`src/rtl/pulse_train_gen_pkg.sv`:
```
// Shared definitions for the pulse-train engine: default widths and FSM state encoding.
// Also imported by the board-level config decoder.
package pulse_train_gen_pkg;

  localparam int CNT_W_DEF    = 32;
  localparam int NPULSE_W_DEF = 16;

  typedef enum logic [1:0] {
    ST_IDLE  = 2'd0,
    ST_DELAY = 2'd1,
    ST_HIGH  = 2'd2,
    ST_LOW   = 2'd3
  } pg_state_t;

endpackage

```
`src/rtl/pulse_train_gen_pg_downcnt.sv`:
```
// Loadable down-counter that saturates at zero and flags it.
// Used as the single phase timer of the pulse-train engine.
module pg_downcnt #(
  parameter int W = 32
) (
  input  logic         clk,
  input  logic         rst_n,
  input  logic         load,
  input  logic [W-1:0] load_val,
  output logic         zero
);

  logic [W-1:0] cnt_reg;

  always_ff @(posedge clk or negedge rst_n) begin
    if (!rst_n) begin
      cnt_reg <= '0;
    end else if (load) begin
      cnt_reg <= load_val;
    end else if (cnt_reg != '0) begin
      cnt_reg <= cnt_reg - W'(1);
    end
  end

  assign zero = (cnt_reg == '0);

endmodule

```
`src/rtl/pulse_train_gen.sv`:
```
// Programmable pulse-train engine: delay, then N pulses of width W every P cycles.
// One shared down-counter times every phase; it is reloaded with (length-1) on entry.
module pulse_train_gen
  import pulse_train_gen_pkg::*;
#(
  parameter int CNT_W    = CNT_W_DEF,
  parameter int NPULSE_W = NPULSE_W_DEF
) (
  input  logic                clk,
  input  logic                rst_n,
  input  logic [CNT_W-1:0]    cfg_delay,
  input  logic [CNT_W-1:0]    cfg_width,
  input  logic [CNT_W-1:0]    cfg_period,
  input  logic [NPULSE_W-1:0] cfg_npulse,
  input  logic                trig,
  input  logic                stop,
  output logic                pulse_out,
  output logic                busy,
  output logic                done,
  output logic [NPULSE_W-1:0] pulse_cnt
);

  pg_state_t state_reg;

  logic [CNT_W-1:0]    w_reg;
  logic [CNT_W-1:0]    p_reg;
  logic [NPULSE_W-1:0] n_reg;

  logic [CNT_W-1:0] p_eff;
  logic [CNT_W-1:0] w_eff;
  logic [CNT_W-1:0] first_len;
  logic             accept;
  logic             last_pulse;
  logic             start_pulse;
  logic             end_high;
  logic             end_burst;
  logic             cnt_load;
  logic [CNT_W-1:0] cnt_val;
  logic             cnt_zero;

  // Operand clamping happens on the live config so the shadows hold legal values only.
  assign p_eff = (cfg_period < CNT_W'(2)) ? CNT_W'(2) : cfg_period;
  assign w_eff = (cfg_width < p_eff) ? cfg_width : p_eff - CNT_W'(1);

  assign accept      = (state_reg == ST_IDLE) && trig && !stop;
  assign last_pulse  = (n_reg != '0) && (pulse_cnt == n_reg);
  assign start_pulse = !stop && cnt_zero &&
                       ((state_reg == ST_DELAY) || ((state_reg == ST_LOW) && !last_pulse));
  assign end_high    = !stop && cnt_zero && (state_reg == ST_HIGH);
  assign end_burst   = !stop && cnt_zero && (state_reg == ST_LOW) && last_pulse;

  // With W=0 the period is a single LOW phase of P cycles.
  assign first_len = (w_reg != '0) ? w_reg - CNT_W'(1) : p_reg - CNT_W'(1);

  // The accept cycle is the first delay cycle, so loading D (not D-1) puts
  // the first rise D+1 edges after accept without needing a wider counter.
  always_comb begin
    cnt_load = 1'b0;
    cnt_val  = '0;
    if (accept) begin
      cnt_load = 1'b1;
      cnt_val  = cfg_delay;
    end else if (start_pulse) begin
      cnt_load = 1'b1;
      cnt_val  = first_len;
    end else if (end_high) begin
      cnt_load = 1'b1;
      cnt_val  = p_reg - w_reg - CNT_W'(1);
    end
  end

  pg_downcnt #(
    .W(CNT_W)
  ) u_timer (
    .clk      (clk),
    .rst_n    (rst_n),
    .load     (cnt_load),
    .load_val (cnt_val),
    .zero     (cnt_zero)
  );

  always_ff @(posedge clk or negedge rst_n) begin
    if (!rst_n) begin
      state_reg <= ST_IDLE;
      w_reg     <= '0;
      p_reg     <= '0;
      n_reg     <= '0;
      pulse_out <= 1'b0;
      busy      <= 1'b0;
      done      <= 1'b0;
      pulse_cnt <= '0;
    end else begin
      done <= 1'b0;
      if (state_reg == ST_IDLE) begin
        if (accept) begin
          state_reg <= ST_DELAY;
          busy      <= 1'b1;
          pulse_cnt <= '0;
          w_reg     <= w_eff;
          p_reg     <= p_eff;
          n_reg     <= cfg_npulse;
        end
      end else if (stop) begin
        state_reg <= ST_IDLE;
        busy      <= 1'b0;
        pulse_out <= 1'b0;
      end else if (start_pulse) begin
        pulse_cnt <= pulse_cnt + NPULSE_W'(1);
        if (w_reg != '0) begin
          state_reg <= ST_HIGH;
          pulse_out <= 1'b1;
        end else begin
          state_reg <= ST_LOW;
        end
      end else if (end_high) begin
        state_reg <= ST_LOW;
        pulse_out <= 1'b0;
      end else if (end_burst) begin
        state_reg <= ST_IDLE;
        busy      <= 1'b0;
        done      <= 1'b1;
      end
    end
  end

endmodule

```
`config.mk`:
```
export PLATFORM = ihp-sg13g2
export DESIGN_NAME = pulse_train_gen
export DESIGN_NICKNAME = d
export VERILOG_FILES = /design/src/rtl/pulse_train_gen_pkg.sv /design/src/rtl/pulse_train_gen_pg_downcnt.sv /design/src/rtl/pulse_train_gen.sv
export SDC_FILE = /design/constraint.sdc
export NUM_CORES = 1
export LEC_CHECK = 0
export BUFFER_PORTS_ARGS = -buffer_cell sg13g2_buf_1
export CELL_PAD_IN_SITES_DETAIL_PLACEMENT = 2
export CELL_PAD_IN_SITES_GLOBAL_PLACEMENT = 2
export CORE_ASPECT_RATIO = 1.1
export CORE_UTILIZATION = 35
export CTS_BUF_LIST = sg13g2_buf_16
export CTS_CLUSTER_SIZE = 8
export DETAILED_ROUTE_END_ITERATION = 12
export PLACE_DENSITY = 0.8
export SETUP_SLACK_MARGIN = 0.3
export SYNTH_ARGS = -nofsm -noshare
export SYNTH_HDL_FRONTEND = slang
export SYNTH_HIERARCHICAL = 1
export SYNTH_SLANG_ARGS = --single-unit
```
`constraint.sdc`:
```
create_clock -name clk -period 2.55 [get_ports clk]
set_clock_uncertainty 0.2 [all_clocks]
set_input_delay 0.3825 -clock clk [delete_from_list [all_inputs] [get_ports clk]]
set_output_delay 0.3825 -clock clk [all_outputs]
set_load 0.02 [all_outputs]
```
`ihp-sg13g2_excerpts/config.mk`:
```
# Some lines of ihp-sg13g2/config.mk
# A value set with ?= is a default, which the design's own settings replace.
export DONT_USE_CELLS += \
sg13g2_lgcp_1 \
sg13g2_sighold \
sg13g2_slgcp_1 \
sg13g2_dfrbp_2
export CORE_MARGIN ?= 17.5
export PLACE_DENSITY ?= 0.65
export MIN_ROUTING_LAYER    ?= Metal2
export MAX_ROUTING_LAYER    ?= Metal5
```
`ihp-sg13g2_excerpts/tech.lef`:
```
# Some lines of ihp-sg13g2/lef/sg13g2_tech.lef
LAYER Metal2
  TYPE ROUTING ;
  DIRECTION VERTICAL ;
  PITCH 0.48 ;
  WIDTH 0.20 ;
END Metal2
LAYER Metal3
  TYPE ROUTING ;
  DIRECTION HORIZONTAL ;
  PITCH 0.42 ;
  WIDTH 0.20 ;
END Metal3
LAYER Metal4
  TYPE ROUTING ;
  DIRECTION VERTICAL ;
  PITCH 0.48 ;
  WIDTH 0.20 ;
END Metal4
LAYER Metal5
  TYPE ROUTING ;
  DIRECTION HORIZONTAL ;
  PITCH 0.42 ;
  WIDTH 0.20 ;
END Metal5
# Some lines of ihp-sg13g2/lef/sg13g2_stdcell.lef
SITE CoreSite
  CLASS CORE ;
  SIZE 0.48 BY 3.78 ;
END CoreSite
```
`ihp-sg13g2_excerpts/setRC.tcl`:
```
# Some lines of ihp-sg13g2/setRC.tcl
# Resistance in kohm and capacitance in pF, per um of wire. Final timing uses extracted values instead.
set_layer_rc -layer Metal2 -resistance 2.53519E-03 -capacitance 1.69121E-04
set_layer_rc -layer Metal3 -resistance 1.54329E-03 -capacitance 1.82832E-04
set_layer_rc -layer Metal4 -resistance 6.31424E-04 -capacitance 1.66454E-04
set_layer_rc -layer Metal5 -resistance 6.84051E-04 -capacitance 8.57431E-05
set_wire_rc -signal -resistance 2.07259E-03 -capacitance 1.73072E-04
set_wire_rc -clock -resistance 2.48603E-03 -capacitance 1.44812E-04
```
`ihp-sg13g2_excerpts/cells.lib`:
```
/* Excerpt of the cell library that the flow read, with its values unchanged. It holds, for a
   selection of cell families, the type with the most instances after synthesis of run 1. It also
   covers part of the worst setup path after layout of run 1. Some of that path's arcs have their
   delay table, with only the index points near the path's slews and loads. Where several tables fit
   an arc's edges, the slowest sets its delay; tables that set no delay on this path are left out.
   The other tables are samples, cut to their first index points. Everything else is left out. */
/* ihp-sg13g2/lib/sg13g2_stdcell_typ_1p20V_25C.lib */
library (sg13g2_stdcell_typ_1p20V_25C) {
  delay_model : table_lookup;
  capacitive_load_unit (1,pf);
  leakage_power_unit : "1pW";
  time_unit : "1ns";
  voltage_unit : "1V";
  input_threshold_pct_fall : 50;
  input_threshold_pct_rise : 50;
  nom_temperature : 25;
  nom_voltage : 1.2;
  output_threshold_pct_fall : 50;
  output_threshold_pct_rise : 50;
  slew_lower_threshold_pct_fall : 20;
  slew_lower_threshold_pct_rise : 20;
  slew_upper_threshold_pct_fall : 80;
  slew_upper_threshold_pct_rise : 80;
  operating_conditions (sg13g2_stdcell_typ_1p20V_25C) {
    process : 1;
    temperature : 25;
    voltage : 1.2;
  }
  power_lut_template (POWER_7x7ds1) {
    variable_1 : input_transition_time;
    variable_2 : total_output_net_capacitance;
  }
  lu_table_template (TIMING_DELAY_7x7ds1) {
    variable_1 : input_net_transition;
    variable_2 : total_output_net_capacitance;
  }
  power_lut_template (passive_POWER_7x1ds1) {
    variable_1 : input_transition_time;
  }
  cell (sg13g2_a21o_2) {
    area : 14.5152;
    pin (X) {
      direction : "output";
      function : "((A1*A2)+B1)";
      timing () {
        related_pin : "A2";
        timing_sense : positive_unate;
        timing_type : combinational;
        when : "!B1";
        cell_fall (TIMING_DELAY_7x7ds1) {
          index_1 ("0.0966, 0.174, 0.3294");
          index_2 ("0.001, 0.0468");
          values ( \
            "0.157745, 0.235208", \
            "0.181923, 0.260682", \
            "0.220643, 0.302597" \
          );
        }
      }
    }
    pin (A1) {
      direction : "input";
      capacitance : 0.00289873;
    }
    pin (A2) {
      direction : "input";
      capacitance : 0.00289238;
    }
    pin (B1) {
      direction : "input";
      capacitance : 0.00274853;
    }
  }
  cell (sg13g2_buf_8) {
    area : 23.5872;
    pin (X) {
      direction : "output";
      function : "A";
      timing () {
        related_pin : "A";
        timing_sense : positive_unate;
        timing_type : combinational;
        cell_fall (TIMING_DELAY_7x7ds1) {
          index_1 ("0.0186, 0.0966, 0.174");
          index_2 ("0.001, 0.1872, 0.312");
          values ( \
            "0.0630408, 0.128584, 0.164302", \
            "0.100198, 0.166951, 0.202729", \
            "0.124937, 0.193854, 0.229647" \
          );
        }
      }
    }
    pin (A) {
      direction : "input";
      capacitance : 0.00856578;
    }
  }
  cell (sg13g2_dfrbpq_1) {
    area : 48.9888;
    cell_leakage_power : 510.516;
    pin (Q) {
      direction : "output";
      function : "IQ";
    }
    pin (CLK) {
      direction : "input";
      capacitance : 0.00276968;
      internal_power () {
        rise_power (passive_POWER_7x1ds1) {
          index_1 ("0.0186, 0.0966, 0.174");
          values ( \
            "0.0110468, 0.0106605, 0.0106869" \
          );
        }
      }
    }
    pin (D) {
      direction : "input";
      capacitance : 0.00141962;
    }
    pin (RESET_B) {
      direction : "input";
      capacitance : 0.00508666;
    }
    ff (IQ,IQN) {
      clear : "RESET_B'";
      clocked_on : "CLK";
      next_state : "D";
    }
  }
  cell (sg13g2_inv_1) {
    area : 5.4432;
    pin (Y) {
      direction : "output";
      function : "!(A)";
      timing () {
        related_pin : "A";
        timing_sense : negative_unate;
        timing_type : combinational;
        cell_fall (TIMING_DELAY_7x7ds1) {
          index_1 ("0.0186, 0.0966");
          index_2 ("0.001, 0.0234");
          values ( \
            "0.0198838, 0.0721482", \
            "0.0396842, 0.11785" \
          );
        }
      }
    }
    pin (A) {
      direction : "input";
      capacitance : 0.00286745;
    }
  }
  cell (sg13g2_nand2_1) {
    area : 7.2576;
    cell_leakage_power : 81.2456;
    pin (Y) {
      direction : "output";
      function : "!(A*B)";
    }
    pin (A) {
      direction : "input";
      capacitance : 0.00288593;
    }
    pin (B) {
      direction : "input";
      capacitance : 0.00297812;
    }
  }
  cell (sg13g2_nand4_1) {
    area : 10.8864;
    pin (Y) {
      direction : "output";
      function : "!(A*B*C*D)";
      timing () {
        related_pin : "A";
        timing_sense : negative_unate;
        timing_type : combinational;
        cell_fall (TIMING_DELAY_7x7ds1) {
          index_1 ("0.0186, 0.0966");
          index_2 ("0.001, 0.0234, 0.039");
          values ( \
            "0.0571422, 0.23621, 0.358715", \
            "0.0832838, 0.269501, 0.392465" \
          );
        }
      }
    }
    pin (A) {
      direction : "input";
      capacitance : 0.00287103;
    }
    pin (B) {
      direction : "input";
      capacitance : 0.00301034;
    }
    pin (C) {
      direction : "input";
      capacitance : 0.00302907;
    }
    pin (D) {
      direction : "input";
      capacitance : 0.00299934;
    }
  }
  cell (sg13g2_nor2_1) {
    area : 7.2576;
    cell_leakage_power : 82.9235;
    pin (Y) {
      direction : "output";
      function : "!(A+B)";
    }
    pin (A) {
      direction : "input";
      capacitance : 0.00304068;
    }
    pin (B) {
      direction : "input";
      capacitance : 0.00291906;
    }
  }
  cell (sg13g2_nor3_1) {
    area : 9.072;
    pin (Y) {
      direction : "output";
      function : "!(A+B+C)";
      timing () {
        related_pin : "C";
        timing_sense : negative_unate;
        timing_type : combinational;
        cell_fall (TIMING_DELAY_7x7ds1) {
          index_1 ("0.0966, 0.174");
          index_2 ("0.001, 0.0234");
          values ( \
            "0.0474234, 0.119443", \
            "0.0598103, 0.153787" \
          );
        }
      }
    }
    pin (A) {
      direction : "input";
      capacitance : 0.00301098;
    }
    pin (B) {
      direction : "input";
      capacitance : 0.00302226;
    }
    pin (C) {
      direction : "input";
      capacitance : 0.00289876;
    }
  }
  cell (sg13g2_o21ai_1) {
    area : 9.072;
    cell_leakage_power : 126.64;
    pin (Y) {
      direction : "output";
      function : "!((A1+A2)*B1)";
      timing () {
        related_pin : "A2";
        timing_sense : negative_unate;
        timing_type : combinational;
        cell_rise (TIMING_DELAY_7x7ds1) {
          index_1 ("0.0186, 0.0966, 0.174");
          index_2 ("0.001, 0.0234");
          values ( \
            "0.0584838, 0.216364", \
            "0.0878974, 0.251992", \
            "0.108542, 0.286795" \
          );
        }
      }
      internal_power () {
        related_pin : "B1";
        rise_power (POWER_7x7ds1) {
          index_1 ("0.0186, 0.0966");
          index_2 ("0.001, 0.0234");
          values ( \
            "0.00172614, 0.00224959", \
            "0.00156982, 0.00200902" \
          );
        }
      }
    }
    pin (A1) {
      direction : "input";
      capacitance : 0.00337155;
    }
    pin (A2) {
      direction : "input";
      capacitance : 0.0033406;
    }
    pin (B1) {
      direction : "input";
      capacitance : 0.00320963;
    }
  }
  cell (sg13g2_or4_1) {
    area : 14.5152;
    pin (X) {
      direction : "output";
      function : "(A+B+C+D)";
      timing () {
        related_pin : "D";
        timing_sense : positive_unate;
        timing_type : combinational;
        cell_fall (TIMING_DELAY_7x7ds1) {
          index_1 ("0.0186, 0.0966");
          index_2 ("0.001, 0.0234, 0.039");
          values ( \
            "0.140717, 0.227439, 0.269335", \
            "0.166576, 0.253652, 0.295168" \
          );
        }
      }
    }
    pin (A) {
      direction : "input";
      capacitance : 0.00258785;
    }
    pin (B) {
      direction : "input";
      capacitance : 0.00249715;
    }
    pin (C) {
      direction : "input";
      capacitance : 0.00246439;
    }
    pin (D) {
      direction : "input";
      capacitance : 0.00238229;
    }
  }
}
```
# Cells and area after synthesis of run 1, for the excerpt's cell types
[synth_cells_by_type]
columns = ["cell", "count", "area_um2"]
rows = [
  ["o21ai_1", 146, 1324.5],
  ["dfrbpq_1", 133, 6515.5],
  ["nand2_1", 118, 856.4],
  ["nor2_1", 118, 856.4],
  ["inv_1", 76, 413.7],
  ["nor3_1", 54, 489.9],
  ["nand4_1", 31, 337.5],
  ["or4_1", 14, 203.2],
  ["buf_8", 5, 117.9],
  ["types not in the excerpt (30)", 831, 9747.1],
  ["total", 1526, 20862.1],
]

# Slew, load and delay along the final worst setup path of run 1
# Loads are pin plus wire capacitance. Wire resistance can move a delay away from a plain table lookup.
[layout_path_start]
path_kind = "register to register"
launch_clock_arrival_ns = 0.3044
[layout_arcs]
columns = ["cell", "arc", "edges", "wire_delay_in_ns", "input_transition_ns", "load_pF", "arc_delay_ns"]
rows = [
  ["dfrbpq_2", "CLK to Q", "rise to fall", 0.0000, 0.0237, 0.0393, 0.2200],
  ["or4_1", "D to X", "fall to fall", 0.0023, 0.0734, 0.0178, 0.2239],
  ["nor4_2", "D to Y", "fall to rise", 0.0003, 0.0915, 0.0154, 0.1724],
  ["buf_2", "A to X", "rise to rise", 0.0003, 0.1865, 0.0123, 0.1385],
  ["nand4_1", "A to Y", "rise to fall", 0.0004, 0.0422, 0.0063, 0.1077],
  ["a21o_2", "A2 to X", "fall to fall", 0.0001, 0.1204, 0.0238, 0.2039],
  ["buf_1", "A to X", "fall to fall", 0.0001, 0.0612, 0.0067, 0.0848],
  ["or3_1", "C to X", "fall to fall", 0.0001, 0.0310, 0.0229, 0.1900],
  ["buf_8", "A to X", "fall to fall", 0.0007, 0.0949, 0.0284, 0.1091],
  ["nor2_2", "B to Y", "fall to rise", 0.0005, 0.0281, 0.0272, 0.1143],
  ["nor3_1", "C to Y", "rise to fall", 0.0006, 0.1307, 0.0124, 0.0945],
  ["a21oi_1", "B1 to Y", "fall to rise", 0.0002, 0.0722, 0.0145, 0.1467],
  ["a21oi_2", "A2 to Y", "rise to fall", 0.0003, 0.1458, 0.0139, 0.1126],
  ["o21ai_1", "A2 to Y", "fall to rise", 0.0003, 0.0813, 0.0043, 0.1061],
  ["inv_1", "A to Y", "rise to fall", 0.0000, 0.0864, 0.0117, 0.0728],
  ["a22oi_1", "A2 to Y", "fall to rise", 0.0002, 0.0542, 0.0064, 0.1072],
]
[layout_capture]
arrival_ns = 2.5153
required_ns = 2.5177
path_slack_ns = 0.0024

==> results of run 1 <==
## worst paths after layout
path	to	startpoint	slack, ns	depth (start not counted)
worst max register to register	u_timer/cnt_reg[18]	p_reg[0]	0.002	15
worst min-delay path	n_reg[6]	cfg_npulse[6]	0.07	2
max in group asynchronous	pulse_cnt[9]	rst_n	1.01	4
min in group asynchronous	w_reg[6]	rst_n	0.52	1
worst max-delay path	u_timer/cnt_reg[18]	p_reg[0]	0.002	15
worst min register to register	pulse_out	pulse_out	0.10	2
## logic make-up (layout without fill, tap and decap cells)
kind of cell    after synthesis  count (layout)
compound gates              334             334
xor+xnor                    131             131
buf+inv                     222             586
flops                       133             133
mux                          92              92
simple gates                614             614
## what timing repair did
action,CTS,global route
hold buffers,0,1
endpoints found under the setup margin,58,73
hold endpoints to repair,0,1
gates resized for setup,54,118
setup buffers,55,52
pin swaps,47,107
## cells in the final DEF (no fill, tap or decap), types with 10 or more instances in the layout
| master | count |
|---|---|
| and2_1 | 18 |
| nor2_1 | 110 |
| a221oi_1 | 41 |
| nand4_1 | 31 |
| nor3_2 | 11 |
| buf_16 | 54 |
| nand3_1 | 45 |
| nand2_1 | 112 |
| buf_2 | 54 |
| dfrbpq_1 | 112 |
| nand2b_1 | 58 |
| buf_4 | 10 |
| xor2_1 | 51 |
| nand3b_1 | 16 |
| dfrbpq_2 | 21 |
| or4_1 | 14 |
| nor2b_1 | 44 |
| buf_8 | 21 |
| a22oi_1 | 44 |
| a21oi_2 | 18 |
| o21ai_1 | 146 |
| mux2_1 | 92 |
| buf_1 | 364 |
| xnor2_1 | 80 |
| inv_1 | 79 |
| a21oi_1 | 59 |
| a21o_1 | 25 |
| or2_1 | 18 |
| nor4_1 | 18 |
| nor3_1 | 46 |
| nor4_2 | 22 |
## area by class of cell
| class | instances | area, µm² |
|---|---|---|
| multi-input cells | 1171 | 13000 |
| flip-flops and latches | 133 | 6550 |
| clock inverters | 5 | 27.2 |
| fillers | 3891 | 32600 |
| clock buffers | 49 | 2220 |
| inverters | 77 | 428 |
| repair buffers | 455 | 4020 |
## report_power, final
part           switching, mW  internal, mW  total, mW
registers              0.817          4.02       4.83
logic                   3.51          2.46       5.97
clock network           1.10          2.79       3.89
## critical path: stages, from the launching register on
cell      delay [ns]
dfrbpq_2        0.22
or4_1           0.22
nor4_2          0.17
buf_2           0.14
nand4_1         0.11
a21o_2          0.20
buf_1           0.08
or3_1           0.19
buf_8           0.11
nor2_2          0.11
nor3_1          0.09
a21oi_1         0.15
a21oi_2         0.11
o21ai_1         0.11
inv_1           0.07
a22oi_1         0.11
## routing by layer
| layer | track usage | routed length, µm |
|---|---|---|
| Metal5 | 0.000308 | 3 |
| Metal4 | 0.00882 | 6570 |
| Metal3 | 0.159 | 29700 |
| Metal2 | 0.317 | 42600 |
## through the flow
| stage | instances | total power [mW] | setup WS, ns | hold slack, ns | util |
|---|---|---|---|---|---|
| floorplan | 1526 | 8.00 | 0.262 | 0.0810 | - |
| global placement | 1727 | 9.08 | 0.0391 | 0.0884 | 0.379 |
| detailed placement | 1728 | 9.34 | -0.0362 | 0.0983 | 0.379 |
| CTS | 1837 | 13.6 | 0.237 | 0.0262 | 0.428 |
| global route | 1890 | 15.3 | -0.151 | -0.0196 | 0.446 |
| finish | 1890 | 14.7 | 0.00242 | 0.0689 | 0.446 |
==> impl_metrics.yaml, run 1 <==
drt:
  via_per_inst: 7.36
  first_pass_iters: 5
  drcViolationCount: 0
  wire_per_inst_um: 41.7
  routed_wl_mm: 78.9
  ant_nets: 0
  drt_iter0_markers: 1274
  num_vias: 13900
clock_network:
  clock_path_buffers: 3
  cts_tree: "done"
  clk_pin_slew_worst_paths_ns: 0.02
  clock_sinks: 133
  cts_htree_levels: 5
  clk_latency_ns: 0.31
  cts_root_buf: "buf_16"
  cts_inserted_buffers: 49
sta:
  drv_slew: 0
  setup_viol: 0
  max_freq_ghz: 0.393
  min_period_over_period: 0.999
  period_needed_ns: 2.55
  rsz0062_at_grt: "yes"
  slew_headroom: 0.795
  setup_tns_ns: 0
  drv_fanout: 1
  hold_violations: 0
  tightest_slew_ns: 0.515
grt:
  grt_overflow: 0
  grt_use_total: 0.117
  grt_pass1_vias: 13400
  grt_antenna_before_repair: 0
  grt_pass1_wl_mm: 105
  grt_max_degree: 17
yosys:
  synth_fp_nets: 1642
  ys_types: 39
  netlist_area_um2: 20900
  synth.most_common_cell: "o21ai_1"
  synth_compound_area_frac: 0.164
  synth_common_cells: "o21ai_1 (146), dfrbpq_1 (133), nand2_1 (118), nor2_1 (118), buf_1 (107)"
  synthTopCellsByArea: "dfrbpq_1 (31%), mux2_1 (8.0%), o21ai_1 (6.3%)"
  ys.flop_type: "dfrbpq_1"
  yosysTopAreaCell: "dfrbpq_1"
  synth-xor-area-share: 0.0911
  syn_avg_cell_area_um2: 13.7
  synthSimpleGateAreaFrac: 0.271
  synth_cells: 1526
  netlist.area_leader.share: 0.312
  synth_mux_area_frac: 0.0800
  synth_comb_area_leader: "simple AND/OR/NAND/NOR gates"
  seq_area_frac_synth: 0.312
  synth_seq_cells: 133
  yosysWarnings: 4
place:
  place.gp.congestion: 0.496
  hpwlAfterDp_mm: 48.4
  placed_area_um2: 22300
  placement.io_buffers: 134
setup_path:
  required_ns: 2.52
  cp.arrival_ns: 2.52
  cp-end-kind: "flop"
  critPathKind: "reg -> reg"
  critical_path.max_fanout: 4
  cp-start-kind: "flop"
final_layout:
  antenna_cells: 0
  final_area_um2: 26300
  layout.nets: 2003
  drive_above_1_share: 0.130
  area_growth_syn_to_layout_pct: 25.9
run:
  cap_violations: 0
floorplan:
  dieWidth_um: 268
  tap_cells: 0
  dieArea_um2: 77900
  ios: 135
  initial_core_util: 0.355
  core-area_um2: 58800
  core.rowCount: 67
  dieHeight_um: 291
power:
  power_density_nw_per_um2: 559
  ir_drop_mv: 12.7
  leakage_nw: 2180
outcome:
  status: "complete, but fails checks"
  violations: "fanout limit"
min_path:
  hp-class: "in -> reg"
(Power assumes the default switching activity.)
==> run 2, diff against run 1 <==
SETUP_SLACK_MARGIN = 0.15   (was 0.3)
==> impl_metrics.yaml, run 2 (synthesis gave the netlist of run 1 again) <==
grt:
  grt_use_total: 0.104
  grt_antenna_before_repair: 0
  grt_pass1_vias: 12600
  grt_overflow: 0
  grt_pass1_wl_mm: 95.1
  grt_max_degree: 17
drt:
  via_per_inst: 6.94
  drcViolationCount: 0
  drt_iter0_markers: 937
  wire_per_inst_um: 37.3
  num_vias: 12700
  routed_wl_mm: 68.3
  first_pass_iters: 4
  ant_nets: 0
sta:
  rsz0062_at_grt: "yes"
  slew_headroom: 0.830
  drv_fanout: 1
  period_needed_ns: 2.38
  tightest_slew_ns: 0.426
  holdWs_ns: 0.0790
  drv_slew: 0
  min_period_over_period: 0.932
  max_freq_ghz: 0.421
  setup_viol: 0
  hold_violations: 0
final_layout:
  final_cell_mix: "buf_1 (347), o21ai_1 (146), nor2_1 (117), dfrbpq_1 (117), nand2_1 (116)"
  fillers: 3954
  drive_above_1_share: 0.0940
  layout.nets: 1942
  final_area_um2: 25200
  antenna_cells: 0
  multi_input_area_um2: 12900
  area_growth_syn_to_layout_pct: 20.9
  fin_util: 0.429
  final_common_cell: "buf_1"
  register_area_um2: 6540
power:
  power_density_nw_per_um2: 556
  p_sw_frac: 0.351
  clock_power_share: 0.274
  p_int_mw: 9.11
  leakage_nw: 2220
  ir_drop_mv: 10.2
  combPwrFrac: 0.386
  seqPwrFrac: 0.340
  power.switching_mw: 4.92
setup_path:
  critPathMaxStageDelay_ns: 0.22
  cp_cell_sequence: "buf_2, nor2b_1, o21ai_1, o21ai_1, a221oi_1, buf_2, or2_1, a21oi_2, buf_8, buf_8, nor3_1, o21ai_1, xnor2_1, o21ai_1, mux2_1"
  cpMostUsedCell: "o21ai_1"
  r2r-end: "u_timer/cnt_reg[26]"
  r2r_start: "p_reg[1]"
  cp-end-kind: "flop"
  crit_path_top_delay_cell: "dfrbpq_1"
  critPathBufInv: 4
  cp-start-kind: "flop"
  crit_family: "compound AO/OA/AOI/OAI gates"
  rrSetupSlack_ns: 0.17
  required_ns: 2.53
  critical_path.max_fanout: 6
  cp.arrival_ns: 2.35
  critPathKind: "reg -> reg"
  r2r_cells: 15
min_path:
  hold_path_end: "n_reg[4]"
  hp-start: "cfg_npulse[4]"
  whs_path_depth: 2
  hp-class: "in -> reg"
floorplan:
  core.rowCount: 67
  tap_cells: 0
  dieHeight_um: 291
  ios: 135
  dieWidth_um: 268
  initial_core_util: 0.355
  dieArea_um2: 77900
  core-area_um2: 58800
run:
  cap_violations: 0
clock_network:
  cts_inserted_buffers: 49
  clock_path_buffers: 3
  clock_sinks: 133
  clk_pin_slew_worst_paths_ns: 0.02
  cts_htree_levels: 5
  clk_latency_ns: 0.30
  hold_buffers: 0
  cts_tree: "done"
  cts_root_buf: "buf_16"
place:
  place.gp.congestion: 0.505
  placement.io_buffers: 134
  placed_area_um2: 22200
  hpwlAfterDp_mm: 48.7
outcome:
  violations: "fanout limit"
  status: "complete, but fails checks"
==> run 2: worst max-delay path by stage <==
stage	start	end	slack, ns	cells past startpoint
2_1_floorplan	u_timer/cnt_reg[22]	u_timer/cnt_reg[30]	0.15	16
3_3_place_gp	cfg_period[6]	w_reg[26]	0.05	13
3_5_place_dp	cfg_period[6]	w_reg[29]	-0.11	13
4_1_cts	w_reg[4]	u_timer/cnt_reg[13]	0.15	13
5_1_grt	w_reg[8]	u_timer/cnt_reg[8]	-0.02	22
6_report	p_reg[1]	u_timer/cnt_reg[26]	0.17	15
==> run 2: repair_timing <==
action,CTS,global route
gates resized for setup,11,70
pin swaps,1,61
setup buffers,1,56
setup endpoints to repair,31,66
gates cloned,0,0
==> run 2: metal layers <==
layer	part of all wire	global-route usage	wire length (µm)	up-vias
Metal4	0.050	0.00410	3420	0
Metal1	-	-	-	6034
Metal3	0.40	0.150	27200	404
Metal5	0	0	0	-
Metal2	0.55	0.277	37600	6258
==> run 2: metrics by stage <==
step	setup WS [ns]	power, mW	instances	TNS [ns]
floorplan	0.151	7.98	1526	0
finish	0.175	14.0	1829	0
global route	-0.0153	14.7	1829	-0.0153
CTS	0.155	13.3	1773	0
detailed placement	-0.110	9.38	1718	-1.75
global placement	0.0474	9.11	1718	0
==> run 2: final cells by class <==
class | count | area share
repair buffers | 394 | 0.123
clock buffers | 49 | 0.0881
flip-flops and latches | 133 | 0.259
clock inverters | 5 | 0.00108
inverters | 77 | 0.0171
multi-input cells | 1171 | 0.511
==> run 2: power by group through the flow <==
stage | Clock [mW] | Combinational [mW] | Sequential (mW)
floorplan | 0 | 3.74 | 4.25
global placement | 0 | 4.49 | 4.62
detailed placement | 0 | 4.70 | 4.67
CTS | 3.81 | 4.83 | 4.69
global route | 3.95 | 5.89 | 4.85
finish | 3.84 | 5.42 | 4.77
==> run 3, diff against run 2 <==
CELL_PAD_IN_SITES_DETAIL_PLACEMENT = 1   (was 2)
CELL_PAD_IN_SITES_GLOBAL_PLACEMENT = 1   (was 2)
CORE_UTILIZATION = 43   (was 35)
==> impl_metrics.yaml, run 3 (synthesis gave the netlist of run 1 again) <==
sta:
  slew_headroom: 0.857
  max_freq_ghz: 0.425
  hold_violations: 0
  rsz0062_at_grt: "yes"
  drv_fanout: 1
  min_period_over_period: 0.923
  setup_tns_ns: 0
  drv_slew: 0
  period_needed_ns: 2.35
  tightest_slew_ns: 0.359
  setup_viol: 0
setup_path:
  rrSetupSlack_ns: 0.20
  cp-start-kind: "flop"
  required_ns: 2.51
  crit_path_top_delay_cell: "nor4_1"
  r2r_start: "w_reg[24]"
  critPathMaxStageDelay_ns: 0.28
  critPathKind: "reg -> reg"
  cp-end-kind: "flop"
  cp.arrival_ns: 2.32
  r2r_cells: 15
  r2r-end: "u_timer/cnt_reg[11]"
  critical_path.max_fanout: 3
  cp_cell_sequence: "nor4_1, nand4_1, buf_2, nor3_2, buf_1, buf_1, a21oi_2, nand3b_1, mux2_1, a221oi_1, inv_1, a22oi_1, o21ai_1, nand2_1, o21ai_1"
drt:
  first_pass_iters: 5
  wire_per_inst_um: 33.2
  ant_nets: 0
  num_vias: 12600
  routed_wl_mm: 60.3
  drcViolationCount: 0
  via_per_inst: 6.95
  drt_iter0_markers: 912
grt:
  grt_antenna_before_repair: 0
  use_metal3: 0.164
  grt_pass1_vias: 12300
  grt_use_total: 0.115
  metal4_usage: 0.00756
  grt_max_degree: 17
  use_metal2: 0.306
  grt-busiest-layer: "Metal2"
  grt_overflow: 0
  grt_pass1_wl_mm: 87.7
final_layout:
  fillers: 3402
  drive_above_1_share: 0.0859
  final_common_cell: "buf_1"
  layout.cells.non_filler: 1816
  final_cell_mix: "buf_1 (342), o21ai_1 (146), nor2_1 (117), nand2_1 (115), dfrbpq_1 (115)"
  antenna_cells: 0
  area_growth_syn_to_layout_pct: 19.9
  layout.nets: 1929
place:
  placement.io_buffers: 134
  place_inst: 1725
  place.gp.congestion: 0.508
  hpwlAfterDp_mm: 44.0
floorplan:
  initial_core_util: 0.439
  ios: 135
  core-area_um2: 47600
  tap_cells: 0
  dieWidth_um: 245
  core.rowCount: 60
  dieHeight_um: 266
  dieArea_um2: 65200
min_path:
  hold_path_end: "n_reg[8]"
  hp-start: "cfg_npulse[8]"
  whs_path_depth: 2
  hp-class: "in -> reg"
power:
  leakage_nw: 1360
  power_density_nw_per_um2: 541
  ir_drop_mv: 7.42
clock_network:
  cts_root_buf: "buf_16"
  cts_tree: "done"
  clk_latency_ns: 0.29
  hold_buffers: 0
  clock_path_buffers: 3
  cts_inserted_buffers: 49
  clk_pin_slew_worst_paths_ns: 0.02
  cts_htree_levels: 5
  clock_sinks: 133
outcome:
  status: "complete, but fails checks"
  violations: "fanout limit"
run:
  cap_violations: 0
run 3: cell types whose count changed in the layout (fill, tap and decap cells not counted), sizes merged:
cell and delta:
buf -13
run 3: stage by stage:
step / setup slack (ns) / hold WS [ns] / utilization / cell area [µm²] / power, mW
after global placement: 0.141 / 0.0937 / 0.467 / 22200 / 8.97
after CTS: 0.0972 / 0.0358 / 0.516 / 24500 / 13.1
after global routing: 0.0286 / 0.0313 / 0.526 / 25000 / 14.2
after floorplan: 0.151 / 0.0810 / - / 20900 / 7.98
final: 0.195 / 0.0836 / 0.526 / 25000 / 13.5
after detailed placement: 0.0288 / 0.102 / 0.467 / 22200 / 9.19
run 3: worst max path at each step:
stage / from / end / slack (ns) / depth (start not counted)
floorplan: u_timer/cnt_reg[22] / u_timer/cnt_reg[30] / 0.15 / 16
global placement: cfg_period[6] / w_reg[6] / 0.14 / 13
detailed placement: cfg_period[28] / w_reg[27] / 0.03 / 13
CTS: w_reg[9] / u_timer/cnt_reg[17] / 0.1 / 14
global route: w_reg[8] / u_timer/cnt_reg[31] / 0.03 / 14
finish: w_reg[24] / u_timer/cnt_reg[11] / 0.20 / 15
run 3: critical path: cells and delay by family, from the launching register on:
family                 cells  cell delay [ns]
AND/OR/NAND/NOR            5             0.73
flip-flops                 1             0.18
AO/OA/AOI/OAI              5             0.51
multiplexers               1             0.17
buffers and inverters      4             0.44
run 3: report_power, final:
part / total [mW] / switching (mW) / internal, mW
registers: 4.78 / 0.766 / 4.01
logic: 4.94 / 2.80 / 2.15
clock network: 3.82 / 1.03 / 2.79
run 3: repair_timing:
| action | in CTS | in global routing |
|---|---|---|
| setup endpoints to repair | 27 | 44 |
| resized for setup | 4 | 59 |
| pin swaps | 1 | 36 |
| setup buffers | 5 | 32 |
| gates cloned | 0 | 0 |
run 3: layout make-up:
class                   count  area [µm²]  share of cell area
flip-flops and latches    133        6550               0.262
multi-input cells        1171       12800               0.513
inverters                  77         428              0.0171
repair buffers            381        2960               0.118
clock buffers              49        2220              0.0888
clock inverters             5        27.2             0.00109
run 3: metal layers:
layer,part of all wire,routed length [µm],vias to the layer above
Metal3,0.40,23900,531
Metal4,0.061,3700,10
Metal1,-,-,5996
Metal5,0.0011,68,-
Metal2,0.54,32600,6090
